==> src/rtl/mux4_scan_sampler.sv <==
// Scans a 4:1 mux select through channels 0..3, samples z0 after a settle interval and
// publishes the packed word with a one-cycle valid strobe. Macro MUX4_SCAN_CHANGE_EN adds 'changed'.
module mux4_scan_sampler #(
  parameter int unsigned SETTLE_CYCLES = 4,
  parameter bit          CONTINUOUS    = 1'b0
) (
  input  logic       clk,
  input  logic       rstn,
  input  logic       start,
  input  logic       abort,
  input  logic       z0,
  output logic       s1,
  output logic       s0,
  output logic       busy,
  output logic [3:0] data,
  output logic       valid
`ifdef MUX4_SCAN_CHANGE_EN
  ,
  output logic       changed
`endif
);

  localparam int CW = (SETTLE_CYCLES > 32'd1) ? $clog2(SETTLE_CYCLES + 32'd1) : 1;
  localparam logic [CW-1:0] CNT_LAST = CW'(SETTLE_CYCLES - 32'd1);
  localparam logic [CW-1:0] CNT_ONE  = CW'(32'd1);

  generate
    if ((SETTLE_CYCLES < 32'd1) || (SETTLE_CYCLES > 32'd255)) begin : g_bad_settle
      $error("mux4_scan_sampler: SETTLE_CYCLES must be in 1..255");
    end
  endgenerate

  typedef enum logic [1:0] {
    ST_IDLE   = 2'd0,
    ST_SETTLE = 2'd1,
    ST_SAMPLE = 2'd2,
    ST_DONE   = 2'd3
  } state_t;

  state_t        state_r, state_s;
  logic [1:0]    sel_r, sel_s;
  logic [CW-1:0] cnt_r, cnt_s;
  logic [3:0]    shadow_r, shadow_s;
  logic          busy_r, busy_s;
  logic          valid_r, valid_s;
  logic [3:0]    data_r, data_s;
  logic          restart_s;
`ifdef MUX4_SCAN_CHANGE_EN
  logic          changed_r, changed_s;
`endif

  // State register plus all registered outputs
  always_ff @(posedge clk or negedge rstn) begin
    if (!rstn) begin
      state_r   <= ST_IDLE;
      sel_r     <= 2'd0;
      cnt_r     <= '0;
      shadow_r  <= 4'd0;
      busy_r    <= 1'b0;
      valid_r   <= 1'b0;
      data_r    <= 4'd0;
`ifdef MUX4_SCAN_CHANGE_EN
      changed_r <= 1'b0;
`endif
    end else begin
      state_r   <= state_s;
      sel_r     <= sel_s;
      cnt_r     <= cnt_s;
      shadow_r  <= shadow_s;
      busy_r    <= busy_s;
      valid_r   <= valid_s;
      data_r    <= data_s;
`ifdef MUX4_SCAN_CHANGE_EN
      changed_r <= changed_s;
`endif
    end
  end

  // Next-state logic; abort always wins over start and over the SAMPLE capture
  always_comb begin
    state_s   = state_r;
    sel_s     = sel_r;
    cnt_s     = cnt_r;
    shadow_s  = shadow_r;
    restart_s = (start | CONTINUOUS) & ~abort;
    case (state_r)
      ST_IDLE: begin
        sel_s = 2'd0;
        cnt_s = '0;
        if (start && !abort) begin
          state_s  = ST_SETTLE;
          shadow_s = 4'd0;
        end else begin
          state_s = ST_IDLE;
        end
      end
      ST_SETTLE: begin
        if (abort) begin
          state_s = ST_IDLE;
          sel_s   = 2'd0;
          cnt_s   = '0;
        end else if (cnt_r == CNT_LAST) begin
          state_s = ST_SAMPLE;
        end else begin
          cnt_s = cnt_r + CNT_ONE;
        end
      end
      ST_SAMPLE: begin
        if (abort) begin
          state_s = ST_IDLE;
          sel_s   = 2'd0;
          cnt_s   = '0;
        end else begin
          shadow_s[sel_r] = z0;
          if (sel_r != 2'd3) begin
            state_s = ST_SETTLE;
            sel_s   = sel_r + 2'd1;
            cnt_s   = '0;
          end else begin
            state_s = ST_DONE;
          end
        end
      end
      ST_DONE: begin
        sel_s = 2'd0;
        cnt_s = '0;
        if (restart_s) begin
          state_s  = ST_SETTLE;
          shadow_s = 4'd0;
        end else begin
          state_s = ST_IDLE;
        end
      end
      default: begin
        state_s = ST_IDLE;
        sel_s   = 2'd0;
        cnt_s   = '0;
      end
    endcase
  end

  // Output logic; the word is published on the cycle after DONE so every output stays registered
  always_comb begin
    busy_s = (state_s == ST_SETTLE) || (state_s == ST_SAMPLE);
`ifdef MUX4_SCAN_CHANGE_EN
    changed_s = 1'b0;
`endif
    if (state_r == ST_DONE) begin
      valid_s = 1'b1;
      data_s  = shadow_r;
`ifdef MUX4_SCAN_CHANGE_EN
      changed_s = (shadow_r != data_r);
`endif
    end else begin
      valid_s = 1'b0;
      data_s  = data_r;
    end
  end

  assign s1    = sel_r[1];
  assign s0    = sel_r[0];
  assign busy  = busy_r;
  assign valid = valid_r;
  assign data  = data_r;
`ifdef MUX4_SCAN_CHANGE_EN
  assign changed = changed_r;
`endif

endmodule

==> config.mk <==
export PLATFORM = ihp-sg13g2
export DESIGN_NAME = mux4_scan_sampler
export DESIGN_NICKNAME = d
export VERILOG_FILES = /design/src/rtl/mux4_scan_sampler.sv
export SDC_FILE = /design/constraint.sdc
export NUM_CORES = 1
export LEC_CHECK = 0
export ABC_CLOCK_PERIOD_IN_PS = 1500
export BUFFER_PORTS_ARGS = -buffer_cell sg13g2_buf_1
export CORE_MARGIN = 17
export CORE_UTILIZATION = 30
export DETAILED_ROUTE_END_ITERATION = 16
export GPL_TIMING_DRIVEN = 0
export HOLD_SLACK_MARGIN = 0.15
export MAX_ROUTING_LAYER = Metal4
export PLACE_DENSITY = 0.51
export SYNTH_ARGS = -nofsm -noshare
export SYNTH_HDL_FRONTEND = slang
export SYNTH_SLANG_ARGS = --single-unit
==> constraint.sdc <==
create_clock -name clk -period 1.5 [get_ports clk]
set_input_delay 0.3 -clock clk [delete_from_list [all_inputs] [get_ports clk]]
set_output_delay 0.3 -clock clk [all_outputs]
set_load 0.02 [all_outputs]
==> impl_metrics.ini <==
[worst_setup_path]
path_delay_family = compound AO/OA/AOI/OAI gates
crit_slowest_cell = a22oi_1
worstPathArrival_ns = 1.08
r2r_cells = 4
cp_max_fo = 6
reg2reg_from = state_r[0]$_DFF_PN0_
crit_chain = buf_1 > inv_1 > a22oi_1 > mux2_1 > a21o_1
r2r_end = shadow_r[2]$_DFFE_PN0P_
cp.depth = 5
critPathCapture = shadow_r[2]$_DFFE_PN0P_
cp-start-kind = input port
cp-startpoint = abort
setup.worst_path.end_class = register
crit_buf_inv = 2
crit_required_ns = 1.59
r2r_slack_ns = 0.52
path_class = input port to register
cpPeakStageDelay_ns = 0.25

[global_route]
antenna_found_initial = 0
grt_pass1_wl_um = 3610
grt.overflow.total = 0
grt_pass1_vias = 577
grt_usage_pct = 4.66
grt_max_degree = 9

[pwr]
power_frac_comb_pct = 4.4
p_int_mw = 0.708
netSwitchingFraction_pct = 16.0
p_leak_nw = 178
p_switching_mw = 0.134
power_density_nw_per_um2 = 548
p_clk_share_pct = 21.3
ir_drop_mv = 3.47
seqPwrFrac_pct = 74.3

[detailed_routing]
finalWirelength_um = 2150
antenna_left = 0
wl_metal4_um = 25
wl_metal3_um = 904
metal2_length_um = 1220
detail_route.vias_per_cell = 5.71
remaining_drc_errors = 0
drt_iter0_drc = 38
dr_total_vias = 537
firstDrtPassIters = 4
wire_per_inst_um = 22.9

[synthesis]
synth_cell_types = 19
yosys.cell_count.top_type = dfrbpq_1
yosys-top-cells-count = 17 x dfrbpq_1, 9 x o21ai_1, 7 x inv_1, 6 x a21oi_1
netlist_area_sq_um = 1380
synth_flop_cell = dfrbpq_1
synth_fp_nets = 77
avgSynthCellArea_sq_um = 19.1
synth.area.top_cells = dfrbpq_1 61%, mux2_1 6.6%, o21ai_1 5.9%, a21oi_1 4.0%, nor2b_1 3.3%
synth-seq-cells = 17
synth_seq_area_share_pct = 60.6
synth_top_area_share_pct = 60.6
yosysWarnings = 1
syn_inst = 72
post-synth-top-area-cell = dfrbpq_1

[floorplanning]
initial_utilization_pct = 31.8
ios = 13
nWellTaps = 0
rows = 17
die_h_um = 102
fp.coreArea_sq_um = 4320
die-area_sq_um = 10300
die_w_um = 102

[final_layout]
n_antenna_cell = 0
nNetsFinal = 98
multiInputGateArea_sq_um = 504
nFillCells = 278
finalInstanceArea_sq_um = 1540
drive_above_1_share_pct = 9.57
layout.cells.non_filler = 94
regArea_sq_um = 833
area_growth_pct = 11.9

[sta]
clock_skew_ns = 0.00553
drv_fanout = 0
final_max_slew_viol_count = 0
max_clock_freq_ghz = 1.01
tns_ns = 0
maxSlewHeadroom_pct = 88.6
hold_viol_final = 0
rsz0062_at_grt = false
post-route-period-util_pct = 66.2
setup_viol = 0
hold_ws_ns = 0.301
tightest_slew_ns = 0.285
final.min_clock_period_ns = 0.993

[place]
place_congestion = 0.568
hpwl_um = 1640
numPlacedInstances = 86
dpl-instance-area_sq_um = 1480
io_buffers = 12

[cts]
cts_tree = done
post-cts-setup-buffers = 0
cts_resized = 0
hold_buffers = 0
cts.htree.levels = 2
clockBufferDepth = 2
insertion_delay_ns = 0.19
cts_buffers = 5
root_buffer = buf_2
cts_sinks = 17
clk_pin_slew_ns = 0.06

[run]
drv_cap = 0

[min_path]
min_path_type = register to register

[status]
status = complete, no violations
## registers in the layout (all words and copies together) (netlist names)
register,cells
busy,1
cnt_r,3
sel_r,2
shadow_r,4
valid,1
state_r,2
data,4
## cells by family after synthesis
logic type / count (synthesis) / share of synthesized area (%)
buffers and inverters: 7 / 2.77
flip-flops: 17 / 60.6
AO/OA/AOI/OAI: 19 / 13.3
AND/OR/NAND/NOR: 24 / 16.8
multiplexers: 5 / 6.60
## area by class of cell
type,instances,share of cell area (%)
multi-input combinational,48,32.8
inverter,7,2.48
sequential,17,54.1
timing repair buffer,14,6.60
clock inverter,3,1.06
clock buffer,5,2.95
## tightest hold or removal path: cells and delay by family (launching register included)
| family | cells | cell delay [ns] |
|---|---|---|
| AO/OA/AOI/OAI | 2 | 0.08 |
| flip-flops | 1 | 0.19 |
## metal layers
layer	GRT usage, %	share of wire [%]
Metal4	0	1.2
Metal2	8.63	57
Metal5	-	0
Metal3	5.16	42
## power by group through the flow
stage                     sequential (mW)  clock, mW  combinational (mW)
after floorplan                     0.639          0              0.0175
after global placement              0.637          0              0.0355
after detailed placement            0.637          0              0.0376
after CTS                           0.626      0.188              0.0377
after global routing                0.625      0.211              0.0421
final                               0.626      0.180              0.0367
## placed cells by master (no fill, tap or decap)
cell,count
a21o_1,2
a21oi_1,6
a22oi_1,2
and2_1,1
buf_1,14
buf_2,5
dfrbpq_1,17
inv_1,10
mux2_1,5
nand2_1,4
nand2b_1,3
nand2b_2,1
nand3_1,1
nand3b_1,1
nor2_1,3
nor2b_1,5
nor2b_2,2
nor3_2,1
nor4_1,1
o21ai_1,9
or2_1,1
## worst min path at each step
stage                                  from                 endpoint  slack, ns  cells past startpoint
floorplan           shadow_r[0]$_DFFE_PN0P_  shadow_r[0]$_DFFE_PN0P_       0.27                      2
global placement    shadow_r[1]$_DFFE_PN0P_  shadow_r[1]$_DFFE_PN0P_       0.28                      2
detailed placement  shadow_r[3]$_DFFE_PN0P_  shadow_r[3]$_DFFE_PN0P_       0.29                      2
CTS                 shadow_r[3]$_DFFE_PN0P_  shadow_r[3]$_DFFE_PN0P_       0.30                      2
global route                           rstn  shadow_r[2]$_DFFE_PN0P_       0.31                      1
finish              shadow_r[0]$_DFFE_PN0P_  shadow_r[0]$_DFFE_PN0P_       0.30                      2
## stage by stage
stage                     utilization [%]  worst slack [ns]  power (mW)
after floorplan                         -             0.521       0.657
after global placement               33.9             0.288       0.672
after detailed placement             34.2             0.294       0.674
after CTS                            35.6             0.506       0.852
after global routing                 35.6             0.430       0.878
final                                35.6             0.507       0.843
(Power assumes the default switching activity.)
